File: src/rtl/sram_mem_ctrl_if.sv
// sram_mem_ctrl_if: groups the pipeline-side request/response signals and the
// external asynchronous SRAM pins for sram_mem_ctrl.
//   slave  : the controller's view
//   master : the environment (pipeline plus SRAM device) view
interface sram_mem_ctrl_if #(
   parameter int unsigned SRAM_AW = 18
);
   logic               mem_read;
   logic               mem_write;
   logic [31:0]        alu_result;
   logic [31:0]        val_Rm;
   logic               ready;
   logic [31:0]        read_data;
   logic [SRAM_AW-1:0] sram_addr;
   logic [15:0]        sram_dq_out;
   logic [15:0]        sram_dq_in;
   logic               sram_dq_oe;
   logic               sram_we_n;
   logic               align_err;

   modport slave (
      input  mem_read, mem_write, alu_result, val_Rm, sram_dq_in,
      output ready, read_data, sram_addr, sram_dq_out, sram_dq_oe, sram_we_n, align_err
   );

   modport master (
      output mem_read, mem_write, alu_result, val_Rm, sram_dq_in,
      input  ready, read_data, sram_addr, sram_dq_out, sram_dq_oe, sram_we_n, align_err
   );
endinterface

File: src/rtl/sram_mem_ctrl.sv
// sram_mem_ctrl: MEM-stage data-memory sequencer. Each 32-bit load or store is
// split into two 16-bit phases (low halfword first) on an asynchronous SRAM,
// each phase held on the pins for WAIT_CYCLES cycles. ready is low while an
// access is in flight so the pipeline freezes.
// Optional macro SRAM_ALIGN_CHECK_EN: a misaligned request skips the SRAM,
// completes in one stall cycle and sets the sticky align_err flag.
module sram_mem_ctrl #(
   parameter int unsigned ADDR_BASE   = 1024,
   parameter int unsigned WAIT_CYCLES = 2,
   parameter int unsigned SRAM_AW     = 18
) (
   input  logic           clk,
   input  logic           rst,
   sram_mem_ctrl_if.slave bus
);

   localparam logic [2:0] IDLE  = 3'd0;
   localparam logic [2:0] RD_LO = 3'd1;
   localparam logic [2:0] RD_HI = 3'd2;
   localparam logic [2:0] WR_LO = 3'd3;
   localparam logic [2:0] WR_HI = 3'd4;
   localparam logic [2:0] DONE  = 3'd5;

   localparam logic [3:0] LAST_CNT = 4'(WAIT_CYCLES - 1);

   logic [2:0]         state;
   logic [3:0]         cnt;
   logic [SRAM_AW-2:0] word_idx;
   logic [31:0]        data_q;
   logic [15:0]        lo_buf;
   logic [31:0]        read_data_q;
   logic               req;
   logic               last_cycle;
   logic               misaligned;
   logic [31:0]        phys;
   logic               unused_phys;

   assign req         = bus.mem_read | bus.mem_write;
   assign last_cycle  = (cnt == LAST_CNT);
   assign phys        = bus.alu_result - 32'(ADDR_BASE);
   // Bits above the SRAM range wrap away; the byte offset never reaches the pins.
   assign unused_phys = ^{phys[31:SRAM_AW+1], phys[1:0]};

`ifdef SRAM_ALIGN_CHECK_EN
   logic align_err_q;

   assign misaligned = (bus.alu_result[1:0] != 2'b00);

   // Sticky flag: set when a misaligned request is rejected, cleared only by reset.
   always_ff @(posedge clk or negedge rst) begin
      if (!rst) begin
         align_err_q <= 1'b0;
      end else if (state == IDLE && req && misaligned) begin
         align_err_q <= 1'b1;
      end
   end

   assign bus.align_err = align_err_q;
`else
   assign misaligned    = 1'b0;
   assign bus.align_err = 1'b0;
`endif

   // Access sequencer: latch the request in IDLE, walk LO then HI phase, finish in DONE.
   always_ff @(posedge clk or negedge rst) begin
      if (!rst) begin
         // NOTE: state lives in always_ff with non-blocking assignments only, so every
         // register samples pre-edge values regardless of statement order.
         state       <= IDLE;
         cnt         <= '0;
         word_idx    <= '0;
         data_q      <= '0;
         lo_buf      <= '0;
         read_data_q <= '0;
      end else begin
         case (state)
            IDLE: begin
               if (req) begin
                  word_idx <= phys[SRAM_AW:2];
                  data_q   <= bus.val_Rm;
                  cnt      <= '0;
                  if (misaligned)         state <= DONE;
                  else if (bus.mem_read)  state <= RD_LO;
                  else                    state <= WR_LO;
               end
            end
            RD_LO, WR_LO: begin
               if (last_cycle) begin
                  cnt <= '0;
                  if (state == RD_LO) begin
                     lo_buf <= bus.sram_dq_in;
                     state  <= RD_HI;
                  end else begin
                     state  <= WR_HI;
                  end
               end else begin
                  cnt <= cnt + 4'd1;
               end
            end
            RD_HI, WR_HI: begin
               if (last_cycle) begin
                  cnt <= '0;
                  // Both halves land together so a half-updated word is never visible.
                  if (state == RD_HI) read_data_q <= {bus.sram_dq_in, lo_buf};
                  state <= DONE;
               end else begin
                  cnt <= cnt + 4'd1;
               end
            end
            DONE:    state <= IDLE;
            default: state <= IDLE;
         endcase
      end
   end

   // SRAM pin drive decoded from the current phase; pins idle in every other state.
   always_comb begin
      // NOTE: defaults first so every path assigns every output and no latch is inferred.
      bus.sram_addr   = '0;
      bus.sram_dq_out = '0;
      bus.sram_dq_oe  = 1'b0;
      bus.sram_we_n   = 1'b1;
      case (state)
         RD_LO: bus.sram_addr = {word_idx, 1'b0};
         RD_HI: bus.sram_addr = {word_idx, 1'b1};
         WR_LO: begin
            bus.sram_addr   = {word_idx, 1'b0};
            bus.sram_dq_out = data_q[15:0];
            bus.sram_dq_oe  = 1'b1;
            bus.sram_we_n   = 1'b0;
         end
         WR_HI: begin
            bus.sram_addr   = {word_idx, 1'b1};
            bus.sram_dq_out = data_q[31:16];
            bus.sram_dq_oe  = 1'b1;
            bus.sram_we_n   = 1'b0;
         end
         default: ;
      endcase
   end

   assign bus.ready     = ~req | (state == DONE);
   assign bus.read_data = read_data_q;

endmodule

File: src/flat_wrapper.sv
// flat-port wrapper written by rule: the top's interface ports become plain ports
module sram_mem_ctrl_flat 
#(
   parameter int unsigned ADDR_BASE   = 1024,
   parameter int unsigned WAIT_CYCLES = 2,
   parameter int unsigned SRAM_AW     = 18
)
  (clk, rst, bus_mem_read, bus_mem_write, bus_alu_result, bus_val_Rm, bus_sram_dq_in, bus_ready, bus_read_data, bus_sram_addr, bus_sram_dq_out, bus_sram_dq_oe, bus_sram_we_n, bus_align_err);
  sram_mem_ctrl_if #(.SRAM_AW(SRAM_AW)) bus_i ();
  input  logic clk;
  input  logic rst;
  input wire logic [$bits(bus_i.mem_read)-1:0] bus_mem_read;
  input wire logic [$bits(bus_i.mem_write)-1:0] bus_mem_write;
  input wire logic [$bits(bus_i.alu_result)-1:0] bus_alu_result;
  input wire logic [$bits(bus_i.val_Rm)-1:0] bus_val_Rm;
  input wire logic [$bits(bus_i.sram_dq_in)-1:0] bus_sram_dq_in;
  output wire logic [$bits(bus_i.ready)-1:0] bus_ready;
  output wire logic [$bits(bus_i.read_data)-1:0] bus_read_data;
  output wire logic [$bits(bus_i.sram_addr)-1:0] bus_sram_addr;
  output wire logic [$bits(bus_i.sram_dq_out)-1:0] bus_sram_dq_out;
  output wire logic [$bits(bus_i.sram_dq_oe)-1:0] bus_sram_dq_oe;
  output wire logic [$bits(bus_i.sram_we_n)-1:0] bus_sram_we_n;
  output wire logic [$bits(bus_i.align_err)-1:0] bus_align_err;
  assign bus_i.mem_read = bus_mem_read;
  assign bus_i.mem_write = bus_mem_write;
  assign bus_i.alu_result = bus_alu_result;
  assign bus_i.val_Rm = bus_val_Rm;
  assign bus_i.sram_dq_in = bus_sram_dq_in;
  assign bus_ready = bus_i.ready;
  assign bus_read_data = bus_i.read_data;
  assign bus_sram_addr = bus_i.sram_addr;
  assign bus_sram_dq_out = bus_i.sram_dq_out;
  assign bus_sram_dq_oe = bus_i.sram_dq_oe;
  assign bus_sram_we_n = bus_i.sram_we_n;
  assign bus_align_err = bus_i.align_err;
  sram_mem_ctrl #(.ADDR_BASE(ADDR_BASE), .WAIT_CYCLES(WAIT_CYCLES), .SRAM_AW(SRAM_AW)) u_core (.clk(clk), .rst(rst), .bus(bus_i));
endmodule
File: config.mk
export PLATFORM = ihp-sg13g2
export DESIGN_NAME = sram_mem_ctrl_flat
export DESIGN_NICKNAME = d
export VERILOG_FILES = /design/src/rtl/sram_mem_ctrl_if.sv /design/src/rtl/sram_mem_ctrl.sv /design/src/flat_wrapper.sv
export SDC_FILE = /design/constraint.sdc
export NUM_CORES = 1
export LEC_CHECK = 0
export ABC_AREA = 1
export BUFFER_PORTS_ARGS = -buffer_cell sg13g2_buf_2
export CAP_MARGIN = 20
export CORE_ASPECT_RATIO = 0.6
export CORE_MARGIN = 24
export CORE_UTILIZATION = 47
export DETAILED_ROUTE_END_ITERATION = 6
export GPL_TIMING_DRIVEN = 0
export PLACE_DENSITY = 0.86
export SETUP_SLACK_MARGIN = 0.2
export SYNTH_ARGS = -nofsm -noshare
export SYNTH_HDL_FRONTEND = slang
export SYNTH_SLANG_ARGS = --single-unit
File: constraint.sdc
create_clock -name clk -period 0.95 [get_ports clk]
set_input_delay 0.19 -clock clk [delete_from_list [all_inputs] [get_ports clk]]
set_output_delay 0.19 -clock clk [all_outputs]
set_load 0.03 [all_outputs]
# Word-level counts from Yosys, hierarchy flattened
# Index checks and enable logic that the tools add are counted.
[totals]
regBits = 104
elab_cells = 44
[op_classes]
add_sub_neg = 2
eq_ne = 9
mux = 13
bitwise_logic = 3
reduce_logical = 11
[ops]
columns = ["operator", "n"]
rows = [
  ["$pmux W18 S2", 1],
  ["$pmux W16 S2", 1],
  ["$sub A19 B11 Y19 const B", 1],
  ["$mux W3", 4],
  ["$pmux W3 S3", 1],
  ["$reduce_and A3 Y1", 3],
  ["$mux W4", 2],
  ["$pmux W4 S2", 1],
  ["$eq A3 B2 Y1 const B", 2],
  ["$eq A3 B3 Y1 const B", 2],
  ["$ne A2 B1 Y1 const B", 3],
  ["$reduce_or A2 Y1", 3],
  ["$add A4 B1 Y4 const B", 1],
  ["$eq A4 B1 Y1 const B", 1],
  ["$reduce_and A2 Y1", 2],
  ["$reduce_or A4 Y1", 1],
  ["$eq A3 B1 Y1 const B", 1],
  ["$logic_not A3 Y1", 1],
  ["$mux W1", 2],
  ["$mux W2", 1],
  ["$or A1 B1 Y1", 2],
  ["$reduce_bool A2 Y1", 1],
  ["$not A1 Y1", 1],
]

# Logic depth before layout (Yosys ltp)
# Gate-level depths: netlist of run 1.
[logic_depth]
depth_word = 4
mapped_depth = 10
ltp_nobuf = 10

# Worst setup path after synthesis of run 1
# OpenSTA, ideal clock, no wires.
[synth_timing]
path_type = "register -> output"
from = "reg u_core.state[0]"
to = "out bus_sram_dq_out[10]"
arrival_ns = 0.981
setup_slack_ns = -0.221
path_stages_with_launch = 6
path_cell_list = "dfrbpq_1 inv_1 nor2_1 nand2_1 buf_1 o21ai_1"
[synth_via]
elab_chain_len = 2
[synth_rtl]
columns = ["item", "line_no", "source"]
rows = [
  ["start: declaration", "sram_mem_ctrl.sv:26", "logic [2:0] state;"],
  ["start signal: assignment", "sram_mem_ctrl.sv:69", "state <= IDLE;"],
  ["start signal: assignment", "sram_mem_ctrl.sv:82", "if (misaligned) state <= DONE;"],
  ["start signal: assignment", "sram_mem_ctrl.sv:83", "else if (bus.mem_read) state <= RD_LO;"],
  ["$eq A3 B3 Y1 or $eq A3 B2 Y1 (tied branches)", "sram_mem_ctrl.sv:123", "case (state)"],
  ["$pmux W16 S2 *", "sram_mem_ctrl.sv:123", ""],
  ["end: declaration", "flat_wrapper.sv:20", "output wire logic [$bits(bus_i.sram_dq_out)-1:0] bus_sram_dq_out;"],
]
# Every way passes the cells marked *; elsewhere a longest branch is shown, timed or not.

# Final worst setup path of run 1
[layout_timing]
from = "reg u_core.state[2]"
to = "out bus_ready"
[layout_via]
elab_chain_len = 2
[layout_rtl]
columns = ["item", "line_no", "source"]
rows = [
  ["$eq A3 B3 Y1", "sram_mem_ctrl.sv:142", "assign bus.ready = ~req | (state == DONE);"],
  ["$or A1 B1 Y1", "sram_mem_ctrl.sv:142", ""],
  ["end: declaration", "flat_wrapper.sv:17", "output wire logic [$bits(bus_i.ready)-1:0] bus_ready;"],
]
# Every way passes these cells.

==> results of run 1 <==
## cells by family (layout without fill, tap and decap cells)
group,after synthesis,after routing,share of synthesized area
AOI/OAI and AO/OA,86,86,0.0950
buffers and inverters,78,333,0.0610
xor gates and xnor gates,3,3,0.00530
other,1,1,0.000884
DFF,104,104,0.621
muxes,40,40,0.0884
and+or+nand+nor,132,132,0.129
## path summary, 6_finish.rpt
path | slack [ns] | from | depth (start not counted) | to
setup / recovery | -0.74 | u_core.state[2]$_DFFE_PN0P_ | 13 | bus_ready
hold / removal | 0.07 | bus_val_Rm[0] | 3 | u_core.data_q[0]$_DFFE_PN0P_
setup reg to reg | -0.55 | u_core.state[2]$_DFFE_PN0P_ | 8 | u_core.lo_buf[10]$_DFFE_PN0P_
hold reg to reg | 0.29 | u_core.data_q[14]$_DFFE_PN0P_ | 2 | u_core.data_q[14]$_DFFE_PN0P_
max in group asynchronous | 0.19 | rst | 4 | u_core.lo_buf[0]$_DFFE_PN0P_
min in group asynchronous | 0.21 | rst | 2 | u_core.word_idx[5]$_DFFE_PN0P_
## sequential cells by signal, summed over array words and instances, names as in the netlist
name                  count
u_core.bus.read_data     32
u_core.word_idx          17
u_core.cnt                4
u_core.lo_buf            16
u_core.state              3
u_core.data_q            32
## power breakdown
part	total, mW	switching, mW	internal, mW
registers	9.79	0.843	8.95
clock network	3.93	1.31	2.63
logic	10.2	4.82	5.35
## what timing repair did
item,CTS,global route
gates resized for setup,142,62
pin swaps,10,7
setup buffers,39,8
setup endpoints to repair,219,205
## routing by layer
metal   track usage  part of all wire  wire, µm  up-vias
Metal3        0.134              0.41      9440      167
Metal2        0.224              0.53     12100     1955
Metal4      0.00249             0.055      1250        0
Metal5            0                 0         0        -
Metal1            -                 -         -     2012
## cells in the final DEF, fill, tap and decap left out, types with 23 or more instances in the layout
cell type and count:
buf_8 40, nand2_2 23, buf_2 127, inv_1 56, buf_1 50, nand2_1 42, buf_16 34, nor2_2 30
o21ai_1 57, dfrbpq_1 93, mux2_1 40
## worst max-delay path: cells and delay by family, from the launching register on
family                 cells  cell delay (ns)
AO/OA/AOI/OAI              1             0.12
AND/OR/NAND/NOR            1             0.06
flip-flops                 1             0.22
buffers and inverters     11             0.80
## Yosys cell counts, drive strengths merged
cell type    n
nand3        4
buf         20
nand2b       3
nand4        2
a21oi       29
xor2         1
nand2       65
and3         1
and2         1
nor2b       15
inv         58
nor3         5
tielo        1
nand3b       1
o21ai       57
xnor2        2
nor2        35
dfrbpq     104
mux2        40
## layout make-up
| type | instances | area share |
|---|---|---|
| clock buffer | 24 | 0.0633 |
| buffer | 20 | 0.0396 |
| clock inverter | 8 | 0.00345 |
| tie | 1 | 0.000574 |
| multi-input combinational | 261 | 0.229 |
| inverter | 58 | 0.0273 |
| timing repair buffer | 223 | 0.232 |
| sequential | 104 | 0.405 |
## through the flow
| stage | hold WS, ns | util |
|---|---|---|
| detailed placement | 0.282 | 0.607 |
| global route | 0.0592 | 0.755 |
| global placement | 0.277 | 0.590 |
| floorplan | 0.266 | - |
| finish | 0.0714 | 0.755 |
| CTS | 0.0512 | 0.729 |
==> impl_metrics.json, run 1 <==
{
  "grt_pass1_wl_mm": 32.2,
  "violations": "max-fanout violations, negative setup slack",
  "fin_ws_ns": -0.736,
  "fill_cells": 645,
  "dp.cells": 620,
  "crit_type": "reg2out",
  "cp_cell_sequence": "inv_2 > nor2_2 > inv_2 > buf_1 > buf_1 > buf_1 > buf_1 > buf_1 > buf_2 > buf_1 > buf_1 > o21ai_1 > buf_2",
  "cp-end-kind": "primary output",
  "core_region_area_um2": 16700,
  "p_leak_nw": 401,
  "status": "complete, but fails checks",
  "drc_errors": 0,
  "mappedNetlistArea_um2": 8210,
  "rows": 26,
  "fp.dieW_um": 219,
  "maxSlewHeadroom": 0.889,
  "placed_area_um2": 10200,
  "die_area_um2": 32900,
  "netlist_instances": 444,
  "clkTransAtPathRegs_ns": 0.03,
  "gr-total-overflow": 0,
  "place.port_buffers": 137,
  "synth_fp_nets": 528,
  "finalCriticalPeriod_ns": 1.69,
  "gp_congestion": 0.531,
  "drv_slew": 0,
  "synth-seq-cells": 104,
  "firstDrtPassIters": 4,
  "synth-warning-count": 1,
  "ant_nets": 0,
  "power.total_mw": 23.9,
  "drt-initial-drc-count": 260,
  "clock-sinks": 104,
  "grt_pass1_vias": 4238,
  "antenna_cells": 0,
  "worst_pin_slew_ns": 0.278,
  "htreeDepth": 4,
  "grt_max_degree": 17,
  "rsz0062_at_grt": "yes",
  "yosysSeqAreaShare": 0.621,
  "hold_viol": 0,
  "layoutNonFillerInstCount": 699,
  "drv_cap": 0,
  "hpwl_mm": 16.1,
  "synth_cell_type_count": 25,
  "multi_input_comb_area_um2": 2890,
  "vias_per_cell": 5.91,
  "power_density_nw_per_um2": 1890,
  "cp_max_fo": 4,
  "path_common_cell": "buf_1",
  "synth_area_leaders": "dfrbpq_1 (62%), mux2_1 (8.8%), o21ai_1 (6.3%), nand2_1 (5.7%), inv_1 (3.6%)",
  "fin_area_um2": 12600,
  "final.setup_skew_ns": 0.00565,
  "wire_per_inst_um": 32.6,
  "min_period_over_period": 1.78,
  "setup_viol": 141,
  "synth_area_leader_cell": "dfrbpq_1",
  "irDropWorstVdd_v": 0.0602,
  "taps": 0,
  "synth_top_area_frac": 0.621,
  "grt_antenna_before_repair": 0,
  "hold_class": "in2reg",
  "cts_inserted_buffers": 17,
  "nets": 770,
  "root_buffer": "buf_8",
  "setup_tns_ns": -54.44,
  "vias": 4134,
  "pre_cts_slack_ns": -0.849,
  "drive_gt1_frac": 0.454,
  "die_y_um": 150,
  "start_util": 0.490,
  "critPathSlowestCell": "dfrbpq_2",
  "fmax_mhz": 593,
  "io_pins": 154,
  "cts_tree": "done",
  "detail_route.wirelength_mm": 22.8,
  "syn_avg_cell_area_um2": 18.5,
  "critPathMaxStageDelay_ns": 0.22,
  "clk-insertion-delay-late_ns": 0.29,
  "clockBufferDepth": 2,
  "worst_setup_path_start_kind": "flop",
  "regArea_um2": 5110,
  "drv_fanout": 1,
  "areaGrowthSynthToFinish_pct": 53.9,
  "critPathArrivalTime_ns": 1.50,
  "required_ns": 0.76,
  "grt_usage": 0.0872,
  "cts_hold_buffers": 0
}
Note: power is estimated with default switching activity, not from simulation.
==> inputs of run 2 (changes only) <==
--- a/config.mk
+++ b/config.mk
@@ -5,7 +5,6 @@
 export SDC_FILE = /design/constraint.sdc
 export NUM_CORES = 1
 export LEC_CHECK = 0
-export ABC_AREA = 1
 export BUFFER_PORTS_ARGS = -buffer_cell sg13g2_buf_2
 export CAP_MARGIN = 20
 export CORE_ASPECT_RATIO = 0.6
==> run 2 against run 1 <==
Effect of this change:
- the run still ends with max-fanout violations, negative setup slack unresolved
- synthesized cell count is 21% lower
- global-route usage decreased by 0.66 points
- final area rose by 12%
- worst setup slack improved by 0.12 ns
- flip-flop and latch count did not move
- fmax rose by 7.5%
- sequential share of layout area down 4.1 points
- total power rose by 11%
==> impl_metrics.json, run 2 <==
{
  "status": "complete, but fails checks",
  "violations": "max-fanout violations, negative setup slack",
  "vias": 3950,
  "drc_errors": 0,
  "synth_fp_nets": 433,
  "fin_area_um2": 14200,
  "gr-total-overflow": 0,
  "grt_pass1_wl_mm": 29.3,
  "swShare": 0.264,
  "vias_per_cell": 6.20,
  "fmax_mhz": 637,
  "crit_type": "reg2out",
  "wl_metal4_um": 855,
  "crit_cells": 11,
  "rsz0062_at_grt": "yes",
  "fill_cells": 444,
  "final.setup_skew_ns": 0.00431,
  "fp.dieW_um": 219,
  "htreeDepth": 4,
  "worst_setup_path_start_kind": "flop",
  "synth_area_leaders": "dfrbpq_1 (62%), mux2_1 (19%), and2_1 (2.3%), a22oi_1 (2.2%), o21ai_1 (1.9%)",
  "path_common_cell": "buf_8",
  "cts_inserted_buffers": 17,
  "layoutNonFillerInstCount": 637,
  "synth_comb_area_leader": "multiplexers",
  "setup_tns_ns": -66.68,
  "power_frac_seq": 0.375,
  "drive_gt1_frac": 0.529,
  "syn_avg_cell_area_um2": 23.6,
  "start_util": 0.491,
  "rows": 26,
  "required_ns": 0.76,
  "rr_worst_depth": 13,
  "comb_power_share": 0.473,
  "io_pins": 154,
  "wl_metal2_mm": 14.2,
  "areaGrowthSynthToFinish_pct": 72.3,
  "root_buffer": "buf_8",
  "fin_ws_ns": -0.619,
  "synth-simple-area-share": 0.0704,
  "clockBufferDepth": 2,
  "regArea_um2": 5150,
  "gp_congestion": 0.568,
  "grt_usage": 0.0807,
  "synth_top_area_frac": 0.620,
  "multi_input_comb_area_um2": 2840,
  "critPathMaxStageDelay_ns": 0.18,
  "r2r_start": "u_core.state[1]$_DFFE_PN0P_",
  "p_sw_mw": 7.03,
  "clk-insertion-delay-late_ns": 0.30,
  "worst_pin_slew_ns": 0.257,
  "power_density_nw_per_um2": 1880,
  "firstDrtPassIters": 4,
  "mappedNetlistArea_um2": 8220,
  "cp_cell_sequence": "buf_8 > buf_16 > nor2_2 > and2_1 > buf_8 > buf_16 > buf_8 > buf_16 > a22oi_1 > inv_2 > buf_8",
  "synth_compound_area_frac": 0.0482,
  "die_area_um2": 32900,
  "die_y_um": 150,
  "clkPwrFrac": 0.151,
  "synth_area_leader_cell": "dfrbpq_1",
  "maxSlewHeadroom": 0.897,
  "min_period_over_period": 1.65,
  "synth-warning-count": 1,
  "cp-end-kind": "primary output",
  "yosysSeqAreaShare": 0.620,
  "layout_common_cells": "buf_8 (103), mux2_1 (86), buf_2 (80)",
  "ant_nets": 0,
  "drv_fanout": 1,
  "placed_area_um2": 10200,
  "cts_hold_buffers": 0,
  "ys.flop_type": "dfrbpq_1",
  "wire_per_inst_um": 38.2,
  "critPathSlowestCell": "dfrbpq_1",
  "hold_class": "in2reg",
  "clock-sinks": 104,
  "synth_xor_area_frac": 0.0124,
  "grt_antenna_before_repair": 0,
  "post-synth-top-count-cell": "dfrbpq_1",
  "whs_path_depth": 2,
  "crit_family": "buffers and inverters",
  "synth.area.mux_share": 0.199,
  "top_layer_used": "Metal5",
  "clkTransAtPathRegs_ns": 0.03,
  "core_region_area_um2": 16700,
  "pre_cts_slack_ns": -0.751,
  "synth_cell_type_count": 32,
  "antenna_cells": 0,
  "worstHoldStart": "bus_alu_result[10]",
  "detail_route.wirelength_mm": 24.4,
  "p_leak_nw": 380,
  "final_common_cell": "buf_8",
  "grt_max_degree": 17,
  "setup_viol": 141,
  "irDropWorstVdd_v": 0.0162,
  "dr_wl_metal3_mm": 9.27,
  "nets": 708,
  "hold_viol": 0,
  "synth-seq-cells": 104,
  "worst_hold_slack_ns": 0.0797,
  "critPathArrivalTime_ns": 1.38,
  "cp_max_fo": 7,
  "crit_buf_inv": 8,
  "drt-initial-drc-count": 370,
  "hpwl_mm": 15.0,
  "place.port_buffers": 137,
  "crit_path_start": "u_core.state[1]$_DFFE_PN0P_",
  "drv_slew": 0,
  "taps": 0,
  "dp.cells": 523,
  "internal_power_mw": 19.6,
  "cts_tree": "done",
  "grt_pass1_vias": 3816,
  "synth_common_cells": "dfrbpq_1 (104), mux2_1 (86), and2_1 (21), inv_1 (20)",
  "netlist_instances": 349,
  "drv_cap": 0,
  "finalCriticalPeriod_ns": 1.57
}
==> run 2: metrics by stage <==
step / utilization / power, mW
4_1_cts: 0.744 / 23.5
6_report: 0.846 / 26.6
5_1_grt: 0.846 / 27.6
3_3_place_gp: 0.593 / 16.5
2_1_floorplan: - / 14.6
3_5_place_dp: 0.609 / 16.9
==> run 2: power by group through the flow <==
| stage | registers (mW) | clock network, mW | logic (mW) |
|---|---|---|---|
| 6_report | 9.99 | 4.03 | 12.6 |
| 5_1_grt | 10.2 | 4.23 | 13.2 |
| 4_1_cts | 9.66 | 4.01 | 9.79 |
| 3_5_place_dp | 9.68 | 0 | 7.27 |
| 3_3_place_gp | 9.57 | 0 | 6.93 |
| 2_1_floorplan | 10.1 | 0 | 4.54 |
==> run 2: repair_timing <==
action / in CTS / in global routing
cloned: 0 / 0
gates resized for setup: 163 / 159
pin swaps: 21 / 21
endpoints found under the hold margin: 0 / 0
setup endpoints to repair: 209 / 202
setup buffers: 30 / 52
==> run 2: logic make-up after synthesis <==
logic type	Yosys count
other	1
muxes	90
and+or+nand+nor	64
DFF	104
buffers and inverters	43
xor gates and xnor gates	7
AOI/OAI and AO/OA	40
==> run 2: worst register-to-register path, stage delays in order, from the launching register on <==
cell and delay, ns:
dfrbpq_1 0.18, buf_8 0.08, buf_16 0.07, buf_8 0.07, buf_16 0.07, buf_16 0.07, nor3_2 0.08, buf_1 0.11
o21ai_1 0.12, buf_8 0.13, buf_8 0.08, buf_16 0.07, buf_16 0.08, mux2_1 0.15
==> run 2: layout make-up <==
cell class | instances | area share
tie | 1 | 0.000512
timing repair buffer | 256 | 0.314
sequential | 104 | 0.364
clock inverter | 8 | 0.00307
multi-input combinational | 201 | 0.201
clock buffer | 24 | 0.0565
buffer | 22 | 0.0502
inverter | 21 | 0.0117
==> run 2: layer usage <==
| metal | vias to the layer above | global-route usage |
|---|---|---|
| Metal1 | 1853 | - |
| Metal2 | 1976 | 0.212 |
| Metal3 | 117 | 0.120 |
| Metal4 | 4 | 0.00346 |
| Metal5 | - | 0 |
==> run 2: path summary, 6_finish.rpt <==
check / slack, ns / to
worst max-delay path: -0.62 / bus_sram_dq_out[1]
worst min-delay path: 0.08 / u_core.word_idx[8]$_DFFE_PN0P_
worst max register to register: -0.54 / u_core.data_q[2]$_DFFE_PN0P_
worst min register to register: 0.29 / u_core.word_idx[8]$_DFFE_PN0P_
max in group asynchronous: 0.23 / u_core.lo_buf[12]$_DFFE_PN0P_
min in group asynchronous: 0.23 / u_core.data_q[29]$_DFFE_PN0P_
==> inputs of run 3 (changes only) <==
--- a/config.mk
+++ b/config.mk
@@ -5,6 +5,7 @@
 export SDC_FILE = /design/constraint.sdc
 export NUM_CORES = 1
 export LEC_CHECK = 0
+export ABC_AREA = 1
 export BUFFER_PORTS_ARGS = -buffer_cell sg13g2_buf_2
 export CAP_MARGIN = 20
 export CORE_ASPECT_RATIO = 0.6
@@ -13,7 +14,9 @@
 export DETAILED_ROUTE_END_ITERATION = 6
 export GPL_TIMING_DRIVEN = 0
 export PLACE_DENSITY = 0.86
+export RECOVER_POWER = 100
 export SETUP_SLACK_MARGIN = 0.2
+export SLEW_MARGIN = 30
 export SYNTH_ARGS = -nofsm -noshare
 export SYNTH_HDL_FRONTEND = slang
 export SYNTH_SLANG_ARGS = --single-unit
==> run 3 against run 2 <==
Effect of this change:
- clock power down 2%
- clock-buffer cell count did not move
- total power down 11%
- the flow still finishes with violations (max-fanout violations, negative setup slack)
- cell count grew 9.7%
- fmax down 6.8%
- sequential power shrank 2.4%
- critical path depth rose by 2
- flip-flop and latch count is the same
- first-iteration DRC count is 28% lower
- largest cell class unchanged
- largest power group unchanged
- worst setup slack worse by 0.11 ns
- wire length fell by 6.7%
==> impl_metrics.json, run 3 (synthesis results as in run 1) <==
{
  "crit_buf_inv": 11,
  "drive_gt1_frac": 0.398,
  "crit_type": "reg2out",
  "firstDrtPassIters": 4,
  "drt-initial-drc-count": 266,
  "cp-end-kind": "primary output",
  "p_leak_nw": 405,
  "taps": 0,
  "power_density_nw_per_um2": 1890,
  "path_common_cell": "buf_1",
  "drv_fanout": 1,
  "detail_route.wirelength_mm": 22.7,
  "root_buffer": "buf_8",
  "cts_hold_buffers": 0,
  "cp_cell_sequence": "inv_2 > nor2_2 > inv_2 > buf_1 > buf_1 > buf_1 > buf_1 > buf_1 > buf_2 > buf_1 > buf_1 > o21ai_1 > buf_2",
  "finalCriticalPeriod_ns": 1.68,
  "setup_viol": 149,
  "die_area_um2": 32900,
  "fmax_mhz": 594,
  "clock-sinks": 104,
  "layout_common_cells": "buf_2 (106), dfrbpq_1 (101), buf_1 (81)",
  "power_frac_seq": 0.412,
  "gp_congestion": 0.531,
  "cp_max_fo": 4,
  "violations": "max-fanout violations, negative setup slack",
  "drv_cap": 0,
  "areaGrowthSynthToFinish_pct": 52.4,
  "hold_class": "in2reg",
  "internal_power_mw": 16.7,
  "setup_tns_ns": -54.45,
  "clockBufferDepth": 2,
  "clk-insertion-delay-late_ns": 0.29,
  "drc_errors": 0,
  "antenna_cells": 0,
  "hold_viol": 0,
  "hpwl_mm": 16.1,
  "crit_family": "buffers and inverters",
  "gr-total-overflow": 0,
  "start_util": 0.490,
  "core_region_area_um2": 16700,
  "min_period_over_period": 1.77,
  "status": "complete, but fails checks",
  "fin_ws_ns": -0.734,
  "fp.dieW_um": 219,
  "required_ns": 0.76,
  "vias_per_cell": 5.93,
  "grt_antenna_before_repair": 0,
  "comb_power_share": 0.421,
  "grt_max_degree": 17,
  "io_pins": 154,
  "critPathSlowestCell": "dfrbpq_2",
  "die_y_um": 150,
  "ant_nets": 0,
  "swShare": 0.294,
  "fill_cells": 654,
  "grt_usage": 0.0872,
  "cts_inserted_buffers": 17,
  "utilization": 0.747,
  "cts_tree": "done",
  "grt_pass1_vias": 4238,
  "drv_slew": 0,
  "vias": 4148,
  "power.total_mw": 23.6,
  "htreeDepth": 4,
  "rows": 26,
  "irDropWorstVdd_v": 0.0601,
  "critPathMaxStageDelay_ns": 0.21,
  "p_sw_mw": 6.95,
  "place.port_buffers": 137,
  "wire_per_inst_um": 32.5,
  "worst_setup_path_start_kind": "flop",
  "final_common_cell": "buf_2",
  "critPathArrivalTime_ns": 1.49,
  "nets": 770,
  "clkPwrFrac": 0.166,
  "final.setup_skew_ns": 0.00553,
  "maxSlewHeadroom": 0.874,
  "grt_pass1_wl_mm": 32.2,
  "clkTransAtPathRegs_ns": 0.03,
  "rsz0062_at_grt": "yes",
  "worst_pin_slew_ns": 0.315
}
-- run 3: cell count changes in the layout (fill, tap and decap cells not counted), sizes merged, moves of 17 or more --
cell and delta:
buf -35, o21ai +40, inv +37, mux2 -50, nand2 +50, nor2 +28, and2 -20, a21oi +24
a22oi -17
-- run 3: cell type report --
type | count | area (µm²) | area share
sequential | 104 | 5100 | 0.408
multi-input combinational | 261 | 2890 | 0.231
timing repair buffer | 223 | 2820 | 0.225
clock buffer | 24 | 800 | 0.0640
buffer | 20 | 501 | 0.0400
inverter | 58 | 345 | 0.0276
clock inverter | 8 | 43.5 | 0.00348
tie | 1 | 7.26 | 0.000580
-- run 3: tightest hold or removal path, cell delays in order --
cell and delay [ns]:
buf_2 0.06, nor2_2 0.05, a21oi_1 0.03
-- run 3: power by group through the flow --
stage	clock network, mW	registers, mW	logic [mW]
final	3.93	9.75	9.97
after CTS	3.97	9.66	9.14
after floorplan	0	10.1	4.00
after detailed placement	0	9.67	6.97
after global routing	4.13	9.90	10.6
after global placement	0	9.59	6.53
-- run 3: through the flow --
| step | hold slack [ns] | setup WS [ns] | area (µm²) | instances |
|---|---|---|---|---|
| after global routing | 0.0592 | -0.805 | 12500 | 699 |
| after detailed placement | 0.282 | -0.849 | 10200 | 620 |
| after floorplan | 0.266 | -0.0865 | 8640 | 444 |
| after global placement | 0.277 | -0.736 | 9890 | 581 |
| final | 0.0720 | -0.734 | 12500 | 699 |
| after CTS | 0.0512 | -0.566 | 12200 | 691 |
-- run 3: metal layers --
| metal | routed length [µm] | track usage |
|---|---|---|
| Metal2 | 12000 | 0.224 |
| Metal3 | 9410 | 0.134 |
| Metal4 | 1250 | 0.00249 |
| Metal5 | 0 | 0 |
-- run 3: repair_timing --
item,CTS,global route
gates resized for setup,142,62
endpoints found under the setup margin,219,205
pin swaps,10,7
setup buffers,39,8
hold endpoints to repair,0,0
-- run 3: final timing paths --
kind	from	end	slack, ns	cells past startpoint
max in group asynchronous	rst	u_core.data_q[25]$_DFFE_PN0P_	-0.03	5
setup / recovery	u_core.state[2]$_DFFE_PN0P_	bus_ready	-0.73	13
setup reg to reg	u_core.state[2]$_DFFE_PN0P_	u_core.lo_buf[10]$_DFFE_PN0P_	-0.57	8
min in group asynchronous	rst	u_core.word_idx[5]$_DFFE_PN0P_	0.29	2
hold / removal	bus_val_Rm[12]	u_core.data_q[12]$_DFFE_PN0P_	0.07	3
hold reg to reg	u_core.data_q[14]$_DFFE_PN0P_	u_core.data_q[14]$_DFFE_PN0P_	0.29	2
